===== config.mk =====
export PLATFORM = ihp-sg13g2
export DESIGN_NAME = stopwatch_display
export DESIGN_NICKNAME = d
export VERILOG_FILES = /design/src/rtl/stopwatch_display.sv
export SDC_FILE = /design/constraint.sdc
export NUM_CORES = 1
export LEC_CHECK = 0
export BUFFER_PORTS_ARGS = -buffer_cell sg13g2_buf_4
export CAP_MARGIN = 10
export CORE_MARGIN = 20
export CORE_UTILIZATION = 60
export CTS_BUF_LIST = sg13g2_buf_8
export DETAILED_ROUTE_END_ITERATION = 6
export PLACE_DENSITY_LB_ADDON = 0.05
export SLEW_MARGIN = 10
export SYNTH_ARGS = -nofsm -noshare
export SYNTH_HDL_FRONTEND = slang
export SYNTH_SLANG_ARGS = --single-unit

===== constraint.sdc =====
create_clock -name clk_c -period 2.34 [get_ports clk_c]
set_input_delay 0.351 -clock clk_c [delete_from_list [all_inputs] [get_ports clk_c]]
set_output_delay 0.351 -clock clk_c [all_outputs]
set_load 0.005 [all_outputs]

===== src/rtl/stopwatch_display.sv =====
`default_nettype none
// ============================================================================
//  Module      : stopwatch_display
//  Description : Drives a 4-digit common-anode seven-segment display from the
//                stopwatch BCD digits. The digits are scanned one at a time.
//                A snapshot taken once per frame keeps each frame coherent.
//                In adjustment mode the selected digit blinks.
//  Revision    : 1.0  initial release
// ============================================================================
module stopwatch_display #(
  parameter int REFRESH_DIV = 100000,
  parameter int BLINK_DIV   = 25000000
) (
  input  logic       clk_c,
  input  logic       reset_c,
  input  logic       ADJ,
  input  logic [1:0] SEL,
  input  logic [3:0] min_tens,
  input  logic [3:0] min_ones,
  input  logic [3:0] sec_tens,
  input  logic [3:0] sec_ones,
  output logic [6:0] seg,
  output logic [3:0] an,
  output logic       dp
);

  localparam int unsigned C_RW = (REFRESH_DIV > 1) ? $clog2(REFRESH_DIV) : 1;
  localparam int unsigned C_BW = (BLINK_DIV > 1) ? $clog2(BLINK_DIV) : 1;
  localparam logic [C_RW-1:0] C_REF_LAST   = C_RW'(REFRESH_DIV - 1);
  localparam logic [C_BW-1:0] C_BLINK_LAST = C_BW'(BLINK_DIV - 1);
  localparam logic [6:0]      C_SEG_BLANK  = 7'b1111111;

  logic [C_RW-1:0] ref_cnt_q, ref_cnt_d;
  logic [1:0]      idx_q, idx_d;
  logic [15:0]     snap_q, snap_d;
  logic [C_BW-1:0] blink_cnt_q, blink_cnt_d;
  logic            blink_off_q, blink_off_d;
  logic [6:0]      seg_q, seg_d;
  logic [3:0]      an_q, an_d;
  logic            dp_q, dp_d;

  logic            ref_wrap;
  logic [3:0]      digit;
  logic            blank;

  // BCD to active-low {g,f,e,d,c,b,a}; non-BCD codes show a dash
  function automatic logic [6:0] decode7(input logic [3:0] d);
    case (d)
      4'd0:    decode7 = 7'b1000000;
      4'd1:    decode7 = 7'b1111001;
      4'd2:    decode7 = 7'b0100100;
      4'd3:    decode7 = 7'b0110000;
      4'd4:    decode7 = 7'b0011001;
      4'd5:    decode7 = 7'b0010010;
      4'd6:    decode7 = 7'b0000010;
      4'd7:    decode7 = 7'b1111000;
      4'd8:    decode7 = 7'b0000000;
      4'd9:    decode7 = 7'b0010000;
      default: decode7 = 7'b0111111;
    endcase
  endfunction

  // Scan counter, frame snapshot and blink timer next-state logic
  always_comb begin
    ref_wrap    = (ref_cnt_q == C_REF_LAST);
    ref_cnt_d   = ref_wrap ? '0 : ref_cnt_q + C_RW'(1);
    idx_d       = ref_wrap ? idx_q + 2'd1 : idx_q;
    snap_d      = snap_q;
    if (ref_wrap && (idx_q == 2'd3)) begin
      snap_d = {min_tens, min_ones, sec_tens, sec_ones};
    end
    // Leaving adjust mode clears the timer so re-entry starts visible
    blink_cnt_d = '0;
    blink_off_d = 1'b0;
    if (ADJ) begin
      if (blink_cnt_q == C_BLINK_LAST) begin
        blink_cnt_d = '0;
        blink_off_d = ~blink_off_q;
      end else begin
        blink_cnt_d = blink_cnt_q + C_BW'(1);
        blink_off_d = blink_off_q;
      end
    end
  end

  // Output decode for the digit currently addressed by idx
  always_comb begin
    case (idx_q)
      2'd0:    digit = snap_q[3:0];
      2'd1:    digit = snap_q[7:4];
      2'd2:    digit = snap_q[11:8];
      default: digit = snap_q[15:12];
    endcase
    // ADJ and SEL act live; SEL shares the anode index encoding
    blank = ADJ && blink_off_q && (idx_q == SEL);
    an_d  = ~(4'b0001 << idx_q);
    seg_d = blank ? C_SEG_BLANK : decode7(digit);
    dp_d  = ((idx_q == 2'd2) && !blank) ? 1'b0 : 1'b1;
  end

  // State and output registers with asynchronous reset
  always_ff @(posedge clk_c or posedge reset_c) begin
    if (reset_c) begin
      ref_cnt_q   <= '0;
      idx_q       <= 2'd0;
      snap_q      <= 16'd0;
      blink_cnt_q <= '0;
      blink_off_q <= 1'b0;
      seg_q       <= C_SEG_BLANK;
      an_q        <= 4'b1111;
      dp_q        <= 1'b1;
    end else begin
      ref_cnt_q   <= ref_cnt_d;
      idx_q       <= idx_d;
      snap_q      <= snap_d;
      blink_cnt_q <= blink_cnt_d;
      blink_off_q <= blink_off_d;
      seg_q       <= seg_d;
      an_q        <= an_d;
      dp_q        <= dp_d;
    end
  end

  assign seg = seg_q;
  assign an  = an_q;
  assign dp  = dp_q;

endmodule
`default_nettype wire


# After elaboration in Yosys (flattened, before gate mapping)
# Memory sizes are Yosys's and may differ from the RTL's.
# Index checks and enable logic that the tools add are counted.
# op_classes
addsub,3
n_eq_ne,7
n_shift,1
muxes,8
n_bitwise,2
reduce_logical,6
# op_table
operator,count
25-bit 2-to-1 mux,2
25-bit by 1-bit adder with 25-bit output (second input constant),1
25-bit equality test (second input constant),1
17-bit by 1-bit adder with 17-bit output (second input constant),1
17-bit equality test (second input constant),1
17-bit 2-to-1 mux,1
4-bit one-hot mux with 3 select lines,1
7-bit 2-to-1 mux,1
2-bit equality test (second input constant),2
1-bit logical AND,4
4-bit NOT,1
1-bit by 2-bit left shift with 4-bit output (first input constant),1
1-bit 2-to-1 mux,3
2-bit by 1-bit adder with 2-bit output (second input constant),1
2-bit by 1-bit equality test with 1-bit output (second input constant),1
2-bit equality test,1
2-bit logical NOT,1
2-bit by 1-bit != test with 1-bit output (second input constant),1
1-bit logical NOT,1
1-bit NOT,1
# totals
regBits,73
romBits,112
input_bits,21
out_inout_bits,12
wordCells,36
mem_count,1
# mem_list
memory,depth,width,read_ports,rd_ports_with_merged_regs,write_ports,line,text
(no name shown),16,7,1,0,0,48,case (d)

# Depth between registers and ports, before layout
# Gate-level depths: netlist of run 1.
# depth
ltp_word,5
depth_mapped,7
mapped_depth_nobuf,5

# Worst setup path before layout of run 1
# No wires, ideal clock.
# synth_timing
path_kind,reg2reg
startpoint,register ref_cnt_q[0]
endpoint,register snap_q[6]
setup_ns,0.122
t_arrival_ns,1.223
t_required_ns,2.218
setup_slack_ns,0.996
path_stages_with_launch,7
path_buffers,1
period_less_slack_ns,1.344
path_cell_list,dfrbpq_1 -> nand4_1 -> nor2_2 -> nand4_1 -> nor2_2 -> buf_8 -> mux2_1
# synth_between
elab_chain_len,2
# synth_rtl
item,line,text
start: declaration,33,"logic [C_RW-1:0] ref_cnt_q, ref_cnt_d;"
start signal: assignment,113,ref_cnt_q <= ref_cnt_d;
17-bit equality test,65,ref_wrap = (ref_cnt_q == C_REF_LAST);
1-bit logical AND,69,if (ref_wrap && (idx_q == 2'd3)) begin
end signal: assignment,115,snap_q <= snap_d;
end: declaration,35,"logic [15:0] snap_q, snap_d;"
# Every way passes these cells.
# A chain may end at the register's enable or synchronous reset.

# Final worst setup path of run 1
# layout_timing
startpoint,register ref_cnt_q[0]
endpoint,register snap_q[13]
# Same word-level chain as after synthesis.

==> metrics, run 1 <==
status finished, violations left; failing checks max-fanout violations; CTS clk-pin slew, worst paths 0.03 ns; Overflow after GRT 0; worst relative slew slack 0.8173; antenna violation net count after detailed routing 0; DRT iter0 DRCs 67; Synthesized Nets 328; Fin. Hold Viols 0; chip height 141.5 um; final worst setup slack 0.7216 ns; worst min path class flop to flop; commonest non-fill, non-tap cells in the layout dfrbpq_1, buf_4, inv_1; Synth Cell Area 6180 sq um; startpoint types flop; later-pin clock latency in the skew report 0.22 ns; Post-Place Worst Slack 0.7080 ns; DIE AREA 20020 sq um; Syn Inst Count 307; Detail Route Metal3 WL 3623 um; Crit. End Element flop; wl on Metal2 4762 um; hold_buf cts 0; Tapcells 0; RSZ-0062 raised after global routing no; setup tns final 0 ns; Max Buffers Root-to-Sink 2; R2R Path Start ref_cnt_q[0]; synth unique cells 28; number of antenna violations at the first check in global routing 0; Post CTS Setup Buffer Count 0; DRT Wirelength 8457 um; syn avg cell area 20.13 sq um; worst-path fanout max 7; arrival time at the worst endpoint 1.72 ns; most common cell after layout, fill and taps aside dfrbpq_1; Final Max Tran Viols 0; Power Density 360.6 nW/um^2; sequential area share after synthesis 0.5787; Metal4 WL 70 um; DRT Pass-1 Iters 4; RR Endpoint snap_q[13]; Worst Tran Pin Value 0.4581 ns; drt via density 5.874; total CTS buffers 17; post-CTS sizing 0; IO buf count 32; highest clock rate 617.9 MHz; vias in the first global route 2319; max-fanout violation count 1; H-Tree Depth 4; worst setup path startpoint ref_cnt_q[0]; DP HPWL 6477 um; routed len/inst 22.67 um; CTS tree done; clk sink count 73; clk_skew 0.002356 ns; Final period util 0.6916; # diodes 0; Max VDD drop 5.230 mV; Critical Path End snap_q[13]; GP Congestion 0.5063; effective utilization at floorplan 0.6209; max_cap viols 0; worst setup path class flop to flop; largest net degree at the start of global routing 17; num rows 26; Lkg Pwr 224.0 nW; root buf cell buf_8; Die X 141.5 um; Final Hold Slack 0.2882 ns; Yosys warning total 1; via count 2191; first-pass GRT wire length 13740 um; Total Routing Usage GR 0.06134; area growth from synthesis to layout 15.53%; DRC 0; #FFs+latches synth 73; cells on worst reg2reg path 6; WP data required 2.44 ns; Nets 389; core area 9954 sq um; FF-to-FF setup slack 0.72 ns; final setup violating endpoints 0; # IOs 33; Period minus WS final 1.618 ns; share of cells above drive strength 1 0.1528
sequential cells by signal, indices dropped and copies added (netlist names):
register	count
ref_cnt_q	17
idx_q	2
an	4
blink_cnt_q	25
dp	1
snap_q	16
blink_off_q	1
seg	7
final cells by class:
class	count	area [sq um]
fill	427	2814
inverter	20	108.9
sequential	73	3576
multi-input combinational	204	2406
clock inverter	7	38.10
timing repair buffer	52	609.6
clock buffer	17	401.0
metrics by stage:
stage	power [mW]	util	instance area, sq um	cells
2_1_floorplan	1.709	-	6180	307
3_3_place_gp	1.735	0.6732	6701	349
3_5_place_dp	1.736	0.6732	6701	349
4_1_cts	2.600	0.7173	7140	373
5_1_grt	2.646	0.7173	7140	373
6_report	2.574	0.7173	7140	373
synthesized netlist by cell type, drive strengths merged:
| cell type | number | share of area |
|---|---|---|
| nor2 | 25 | 0.031 |
| and4 | 6 | 0.014 |
| nand3 | 20 | 0.029 |
| a221oi | 2 | 0.0047 |
| nor2b | 7 | 0.010 |
| a21oi | 4 | 0.0059 |
| nand2b | 4 | 0.0059 |
| nand2 | 21 | 0.025 |
| xor2 | 23 | 0.054 |
| dfrbpq | 73 | 0.58 |
| a22oi | 1 | 0.0018 |
| inv | 20 | 0.018 |
| nor4 | 6 | 0.012 |
| o21ai | 6 | 0.0088 |
| mux2 | 19 | 0.057 |
| nand3b | 2 | 0.0041 |
| xnor2 | 20 | 0.047 |
| nor3 | 4 | 0.0059 |
| mux4 | 4 | 0.025 |
| and2 | 16 | 0.023 |
| buf | 10 | 0.014 |
| and3 | 2 | 0.0041 |
| nand4 | 10 | 0.018 |
| or2 | 2 | 0.0029 |
critical path, cell delays in order, from the launching register on:
cell,delay [ns]
dfrbpq_1,0.22
nand4_1,0.24
nor2_2,0.18
nand4_1,0.22
nor2_2,0.23
buf_1,0.21
mux2_2,0.21
how the worst min path moves through the flow:
stage / endpoint / cells after the start / slack (ns) / start
final: ref_cnt_q[3] / 1 / 0.29 / ref_cnt_q[3]
after global routing: blink_cnt_q[5] / 2 / 0.29 / ADJ
after CTS: ref_cnt_q[3] / 1 / 0.29 / ref_cnt_q[3]
after detailed placement: ref_cnt_q[3] / 1 / 0.28 / ref_cnt_q[3]
after global placement: ref_cnt_q[4] / 1 / 0.27 / ref_cnt_q[4]
after floorplan: ref_cnt_q[4] / 1 / 0.26 / ref_cnt_q[4]
cells by family after synthesis:
| logic type | Yosys count | synth area share |
|---|---|---|
| simple gates | 125 | 0.1853 |
| flops | 73 | 0.5787 |
| xor+xnor | 43 | 0.1010 |
| buf+inv | 30 | 0.03200 |
| mux | 23 | 0.08191 |
| compound gates | 13 | 0.02113 |
power by group:
part	internal, mW	switching [mW]	total (mW)
registers	1.67	0.00331	1.67
logic	0.0234	0.0252	0.0487
clock network	0.536	0.317	0.853
metal layers:
layer   vias up  share of wire  GRT usage
Metal1     1228              -          -
Metal2      941           0.56     0.1562
Metal3       22           0.43    0.09650
Metal4        0         0.0083          0
Metal5        -              0          0
Note: power is estimated with default switching activity, not from simulation.
==> run 2, diff against run 1 <==
Settings changed: ABC_AREA set to 1, CORE_UTILIZATION 60 to 54.
Clock period 2.34 ns to 1.35 ns, I/O delays scaled along.
==> run 2 against run 1 <==
  * The flow finishes with violations (max-fanout violations, negative setup slack)
  * Synthesized cell count is 9.1% higher
  * Core utilization increased by 3.5 points
  * Via count up 18%
  * Cell count rose by 28%
  * Critical path type unchanged
==> metrics, run 2 <==
# IOs 33 (unchanged); worst min path class input pin to flop; via count 2595 (+18%); DRC 0 (unchanged); area growth from synthesis to layout 30.41%; Overflow after GRT 0 (unchanged); CTS clk-pin slew, worst paths 0.03 ns (about the same); root buf cell buf_8; syn avg cell area 17.63 sq um (-12%); routed len/inst 20.48 um (-9.7%); Fin. Hold Viols 0 (unchanged); startpoint types flop; worst relative slew slack 0.9228 (+0.1054); Biggest register blink_cnt_q; Power Density 590.9 nW/um^2 (+64%); core area 10240 sq um (+2.8%); Final Max Tran Viols 0 (unchanged); post-synthesis mux area share 0.04916 (-0.03276); DIE AREA 20900 sq um (+4.4%); drt via density 5.418 (-7.8%); clk sink count 73 (unchanged); failing checks max-fanout violations, negative setup slack; Period minus WS final 1.536 ns (-0.08230 ns); sequential area share after synthesis 0.6056 (+0.02686); Synth top area share 0.6056 (+0.02686); xor and xnor area share after synthesis 0.03195 (-0.06905); Max Buffers Root-to-Sink 2 (unchanged); vias in the first global route 2693 (+16%); Final Hold Slack 0.1504 ns (-0.1378 ns); Post-synth top flop dfrbpq_1; Syn Inst Count 335 (+9.1%); Crit path max-delay family simple AND/OR/NAND/NOR gates; Lkg Pwr 214.6 nW (-4.2%); Final period util 1.138 (+0.4462); max FFs per register 25 (unchanged); synth unique cells 24 (-14%); critical-path cell list nand2_2 > nor3_2 > nand4_1 > nor3_2 > nand4_1 > nor3_2 > nand3_1 > buf_4 > nor3_2 > nor2_2 > nor3_2; WP data required 1.45 ns (-0.99 ns); DRT Pass-1 Iters 4 (unchanged); Synthesized Nets 356 (+8.5%); later-pin clock latency in the skew report 0.22 ns (about the same); number of antenna violations at the first check in global routing 0 (unchanged); Crit path largest cell delay 0.19 ns (-0.05 ns); share of cells above drive strength 1 0.2547 (+0.1019); Post-DP Area 6877 sq um (+2.6%); DRT Wirelength 9808 um (+16%); clk_skew 0.004136 ns (+0.001779 ns); Crit path top cell by count nor3_2; commonest non-fill, non-tap cells in the layout dfrbpq_1, buf_1, inv_1; max-fanout violation count 1 (unchanged); max_cap viols 0 (unchanged); Synth area leader dfrbpq_1; CTS tree done; Synth Cell Area 5906 sq um (-4.4%); first-pass GRT wire length 16080 um (+17%); worst-path fanout max 5 (-2); Nets 488 (+25%); H-Tree Depth 4 (unchanged); post-route design area 7702 sq um (+7.9%); largest net degree at the start of global routing 17 (unchanged); Total Routing Usage GR 0.06797 (+0.006631); num rows 26 (unchanged); largest family of logic cells by synthesized area simple AND/OR/NAND/NOR gates; status finished, violations left; slowest CP cell dfrbpq_1; effective utilization at floorplan 0.5769 (-0.04393); final worst setup slack -0.1861 ns (-0.9077 ns); chip height 144.6 um (+2.2%); #FFs+latches synth 73 (unchanged); Crit. End Element flop; Tapcells 0 (unchanged); Max VDD drop 5.091 mV (-2.7%); Area contributors post-synth dfrbpq_1, nor2_1, nor3_1, inv_1, mux2_1; Yosys warning total 1 (unchanged); fin cells 479 (+28%); Worst Tran Pin Value 0.1937 ns (-0.2644 ns); RSZ-0062 raised after global routing yes; DRT iter0 DRCs 152 (+130%); antenna violation net count after detailed routing 0 (unchanged); worst setup path class flop to flop; post-synthesis simple-gate area fraction 0.2286 (+0.04332); final setup violating endpoints 27 (+27); IO buf count 32 (unchanged); DP HPWL 7062 um (+9.0%); biggest regs blink_cnt_q (25), ref_cnt_q (17), snap_q (16); top post-synthesis cells by count dfrbpq_1, inv_1, nor2_1; Cells after DPL 429 (+23%); highest clock rate 651.0 MHz (+5.4%); Fillers 430 (+0.70%); arrival time at the worst endpoint 1.63 ns (-0.09 ns); worst path bufs/invs 1 (unchanged); # diodes 0 (unchanged); count leader, synth dfrbpq_1; GP Congestion 0.5020 (-0.85%); compound-cell area share of the yosys netlist 0.02638 (+0.005250); Power, Total 4.551 mW (+77%); Die X 144.6 um (+2.2%); total CTS buffers 17 (unchanged)
==> run 2: cell types whose count changed after synthesis, moves of 6 or more <==
| cell | before | now |
|---|---|---|
| and2_1 | 16 | 1 |
| inv_1 | 20 | 58 |
| nor2_1 | 23 | 55 |
| and4_1 | 6 | 0 |
| xnor2_1 | 20 | 9 |
| xor2_1 | 23 | 4 |
| nor3_1 | 4 | 36 |
| nand3_1 | 20 | 4 |
==> run 2: stage by stage <==
step | TNS, ns | util | setup WS, ns
floorplan | -1.730 | - | -0.2861
global route | -5.461 | 0.7524 | -0.2863
global placement | -0.6131 | 0.6717 | -0.09614
detailed placement | -1.120 | 0.6717 | -0.1434
CTS | -1.219 | 0.7439 | -0.1379
finish | -2.556 | 0.7524 | -0.1861
==> run 2: where the power goes <==
group	switching [mW]	total (mW)	internal [mW]
Sequential	0.00280	2.90	2.90
Clock	0.593	1.54	0.946
Combinational	0.0548	0.107	0.0520
==> run 2: path summary, 6_finish.rpt <==
path	startpoint	endpoint	slack [ns]	cells after the start
hold / removal	ADJ	blink_off_q	0.15	3
setup reg to reg	blink_cnt_q[1]	blink_cnt_q[20]	-0.19	11
min in group asynchronous	reset_c	ref_cnt_q[9]	0.22	2
setup / recovery	blink_cnt_q[1]	blink_cnt_q[20]	-0.19	11
hold reg to reg	ref_cnt_q[8]	ref_cnt_q[8]	0.28	1
max in group asynchronous	reset_c	blink_cnt_q[22]	0.67	4
==> run 2: repair_timing <==
item                       CTS  global route
hold buffers                 0             0
setup buffers               32            11
gates resized for setup     14            36
setup endpoints to repair   24            43
gates cloned                 0             0
pin swaps                   14            20
==> run 2: layout make-up <==
type	count	area (sq um)	share of cell area
multi-input cells	200	2125	0.2759
flip-flops and latches	73	3583	0.4653
repair buffers	117	1188	0.1543
clock inverters	14	76.20	0.009894
clock buffers	17	401.0	0.05206
inverters	58	328.4	0.04264
==> run 2: cell families (layout without fill, tap and decap cells) <==
kind of cell,after synthesis,count (layout)
mux,16,16
xor+xnor,13,13
simple gates,155,155
compound gates,16,16
buf+inv,62,206
flops,73,73
==> run 2: metal layers <==
layer	vias up	routed length, um	GRT usage
Metal1	1409	-	-
Metal2	1140	5600	0.1792
Metal3	46	3940	0.1021
Metal4	0	267	0
Metal5	-	0	0
==> run 2: worst min-delay path: stages <==
cell and delay [ns]:
buf_4 0.07, o21ai_1 0.04, a21oi_1 0.03
==> run 3, diff against run 2 <==
Settings changed: RECOVER_POWER set to 50.
==> run 3 against run 2 <==
  * The run still ends with max-fanout violations, negative setup slack unresolved
  * Global-route usage did not move
  * Power hardly changed
  * Sequential power hardly changed
  * Maximum frequency down 0.73%
  * Non-clock buffer count unchanged
  * Clock power is essentially flat
  * Cell count unchanged
  * Critical path depth grew 6
  * Wire length barely moved
  * Clock skew barely moved
  * Via count shrank 0.35%
  * First-iteration DRC count shrank 12%
  * Critical path type unchanged
==> metrics, run 3 (synthesis results as in run 2) <==
Max Buffers Root-to-Sink 2 (unchanged); Total Routing Usage GR 0.06797 (unchanged); Tapcells 0 (unchanged); commonest non-fill, non-tap cells in the layout buf_1, dfrbpq_1, inv_1; worst path bufs/invs 0 (-1); Final Hold Slack 0.1689 ns (+0.01854 ns); switching power 0.6506 mW (about the same); later-pin clock latency in the skew report 0.22 ns (about the same); area growth from synthesis to layout 29.98%; Power Density 592.3 nW/um^2 (+0.25%); DRC 0 (unchanged); most common cell after layout, fill and taps aside buf_1; via count 2586 (-0.35%); number of antenna violations at the first check in global routing 0 (unchanged); CTS tree done; setup tns final -3.008 ns (-0.4524 ns); GP Congestion 0.5020 (unchanged); final setup violating endpoints 27 (unchanged); Fin. Hold Viols 0 (unchanged); first-pass GRT wire length 16080 um (unchanged); Lkg Pwr 214.5 nW (about the same); chip height 144.6 um (unchanged); failing checks max-fanout violations, negative setup slack; Nets 488 (unchanged); Final period util 1.146 (+0.008424); worst min path class input pin to flop; Crit. End Element flop; num rows 26 (unchanged); Die X 144.6 um (unchanged); IO buf count 32 (unchanged); total CTS buffers 17 (unchanged); Combinational Power Share 0.023 (about the same); post-layout util 0.7499 (-0.002482); clk sink count 73 (unchanged); max-fanout violation count 1 (unchanged); Clk pwr share 0.338 (about the same); routed len/inst 20.49 um (about the same); Pint 3.897 mW (about the same); status finished, violations left; Crit path largest cell delay 0.18 ns (about the same); drt via density 5.399 (-0.35%); slowest CP cell dfrbpq_2; Final Max Tran Viols 0 (unchanged); worst relative slew slack 0.9082 (-0.01456); DIE AREA 20900 sq um (unchanged); DRT iter0 DRCs 134 (-12%); effective utilization at floorplan 0.5769 (unchanged); RSZ-0062 raised after global routing yes; highest clock rate 646.2 MHz (-0.73%); Cells after DPL 429 (unchanged); DRT Wirelength 9816 um (about the same); biggest regs blink_cnt_q (25), ref_cnt_q (17), snap_q (16); share of cells above drive strength 1 0.2359 (-0.01879); final worst setup slack -0.1974 ns (-0.01137 ns); worst-path fanout max 2 (-3); antenna violation net count after detailed routing 0 (unchanged); Crit path max-delay family simple AND/OR/NAND/NOR gates; Period minus WS final 1.547 ns (+0.01137 ns); Worst Tran Pin Value 0.2302 ns (+0.03651 ns); Crit path top cell by count nand2_2; WP data required 1.45 ns (about the same); # diodes 0 (unchanged); max FFs per register 25 (unchanged); post-route design area 7677 sq um (-0.33%); clk_skew 0.003926 ns (-0.0002095 ns); Switching Share 0.1431 (about the same); largest net degree at the start of global routing 17 (unchanged); Overflow after GRT 0 (unchanged); arrival time at the worst endpoint 1.65 ns (+0.02 ns); fin cells 479 (unchanged); critical-path cell list nand2_1 > nor2b_2 > nand2_2 > nor2_2 > nand2_2 > nor2_2 > nand2_2 > nor2_2 > nand2_2 > nor2_2 > nand2_2 > nor2_2 > nand2_2 > nor2_2 > nand2_2 > xor2_1 > nor2_1; root buf cell buf_8; DP HPWL 7062 um (unchanged); max_cap viols 0 (unchanged); Post-DP Area 6877 sq um (unchanged); startpoint types flop; vias in the first global route 2693 (unchanged); CTS clk-pin slew, worst paths 0.03 ns (about the same); core area 10240 sq um (unchanged); Max VDD drop 5.228 mV (+2.7%); DRT Pass-1 Iters 4 (unchanged); Seq pwr share 0.638 (about the same); worst setup path class flop to flop; # IOs 33 (unchanged); Biggest register blink_cnt_q; H-Tree Depth 4 (unchanged)
run 3: timing repair:
item                                    in CTS  in global routing
endpoints found under the setup margin      24                 43
hold buffers                                 0                  0
pin swaps                                   14                 20
resized for setup                           14                 36
setup buffers                               32                 11
run 3: worst reg2reg max path: stages (launching register included):
cell and delay (ns):
dfrbpq_2 0.18, nand2_1 0.08, nor2b_2 0.07, nand2_2 0.07
nor2_2 0.09, nand2_2 0.07, nor2_2 0.07, nand2_2 0.06
nor2_2 0.07, nand2_2 0.06, nor2_2 0.09, nand2_2 0.07
nor2_2 0.08, nand2_2 0.07, nor2_2 0.08, nand2_2 0.07
xor2_1 0.10, nor2_1 0.06
run 3: power groups by stage:
stage / Sequential [mW] / Combinational (mW) / Clock (mW)
2_1_floorplan: 2.93 / 0.0376 / 0
3_3_place_gp: 2.93 / 0.101 / 0
3_5_place_dp: 2.93 / 0.103 / 0
4_1_cts: 2.90 / 0.103 / 1.56
5_1_grt: 2.90 / 0.115 / 1.65
6_report: 2.90 / 0.105 / 1.54
run 3: per-layer routing:
| metal | vias up | wire length, um | global-route usage |
|---|---|---|---|
| Metal1 | 1410 | - | - |
| Metal2 | 1131 | 5636 | 0.1792 |
| Metal3 | 45 | 3926 | 0.1021 |
| Metal4 | 0 | 253 | 0 |
| Metal5 | - | 0 | 0 |
run 3: through the flow:
stage,power (mW),setup slack (ns)
floorplan,2.969,-0.2861
global route,4.665,-0.2911
global placement,3.031,-0.09614
CTS,4.570,-0.1379
detailed placement,3.033,-0.1434
finish,4.547,-0.1974
run 3: area by class of cell:
cell class | count | area [sq um]
Sequential cell | 73 | 3582
Timing Repair Buffer | 117 | 1178
Multi-Input combinational cell | 200 | 2114
Clock buffer | 17 | 401.0
Clock inverter | 14 | 76.20
Fill cell | 435 | 2560
Inverter | 58 | 326.6
run 3: path summary, 6_finish.rpt:
path | from | to | slack (ns) | cells after the start
setup / recovery | ref_cnt_q[1] | ref_cnt_q[16] | -0.20 | 17
hold / removal | sec_tens[0] | snap_q[4] | 0.17 | 2
setup reg to reg | ref_cnt_q[1] | ref_cnt_q[16] | -0.20 | 17
hold reg to reg | ref_cnt_q[8] | ref_cnt_q[8] | 0.28 | 1
max in group asynchronous | reset_c | ref_cnt_q[16] | 0.41 | 4
min in group asynchronous | reset_c | idx_q[0] | 0.42 | 2
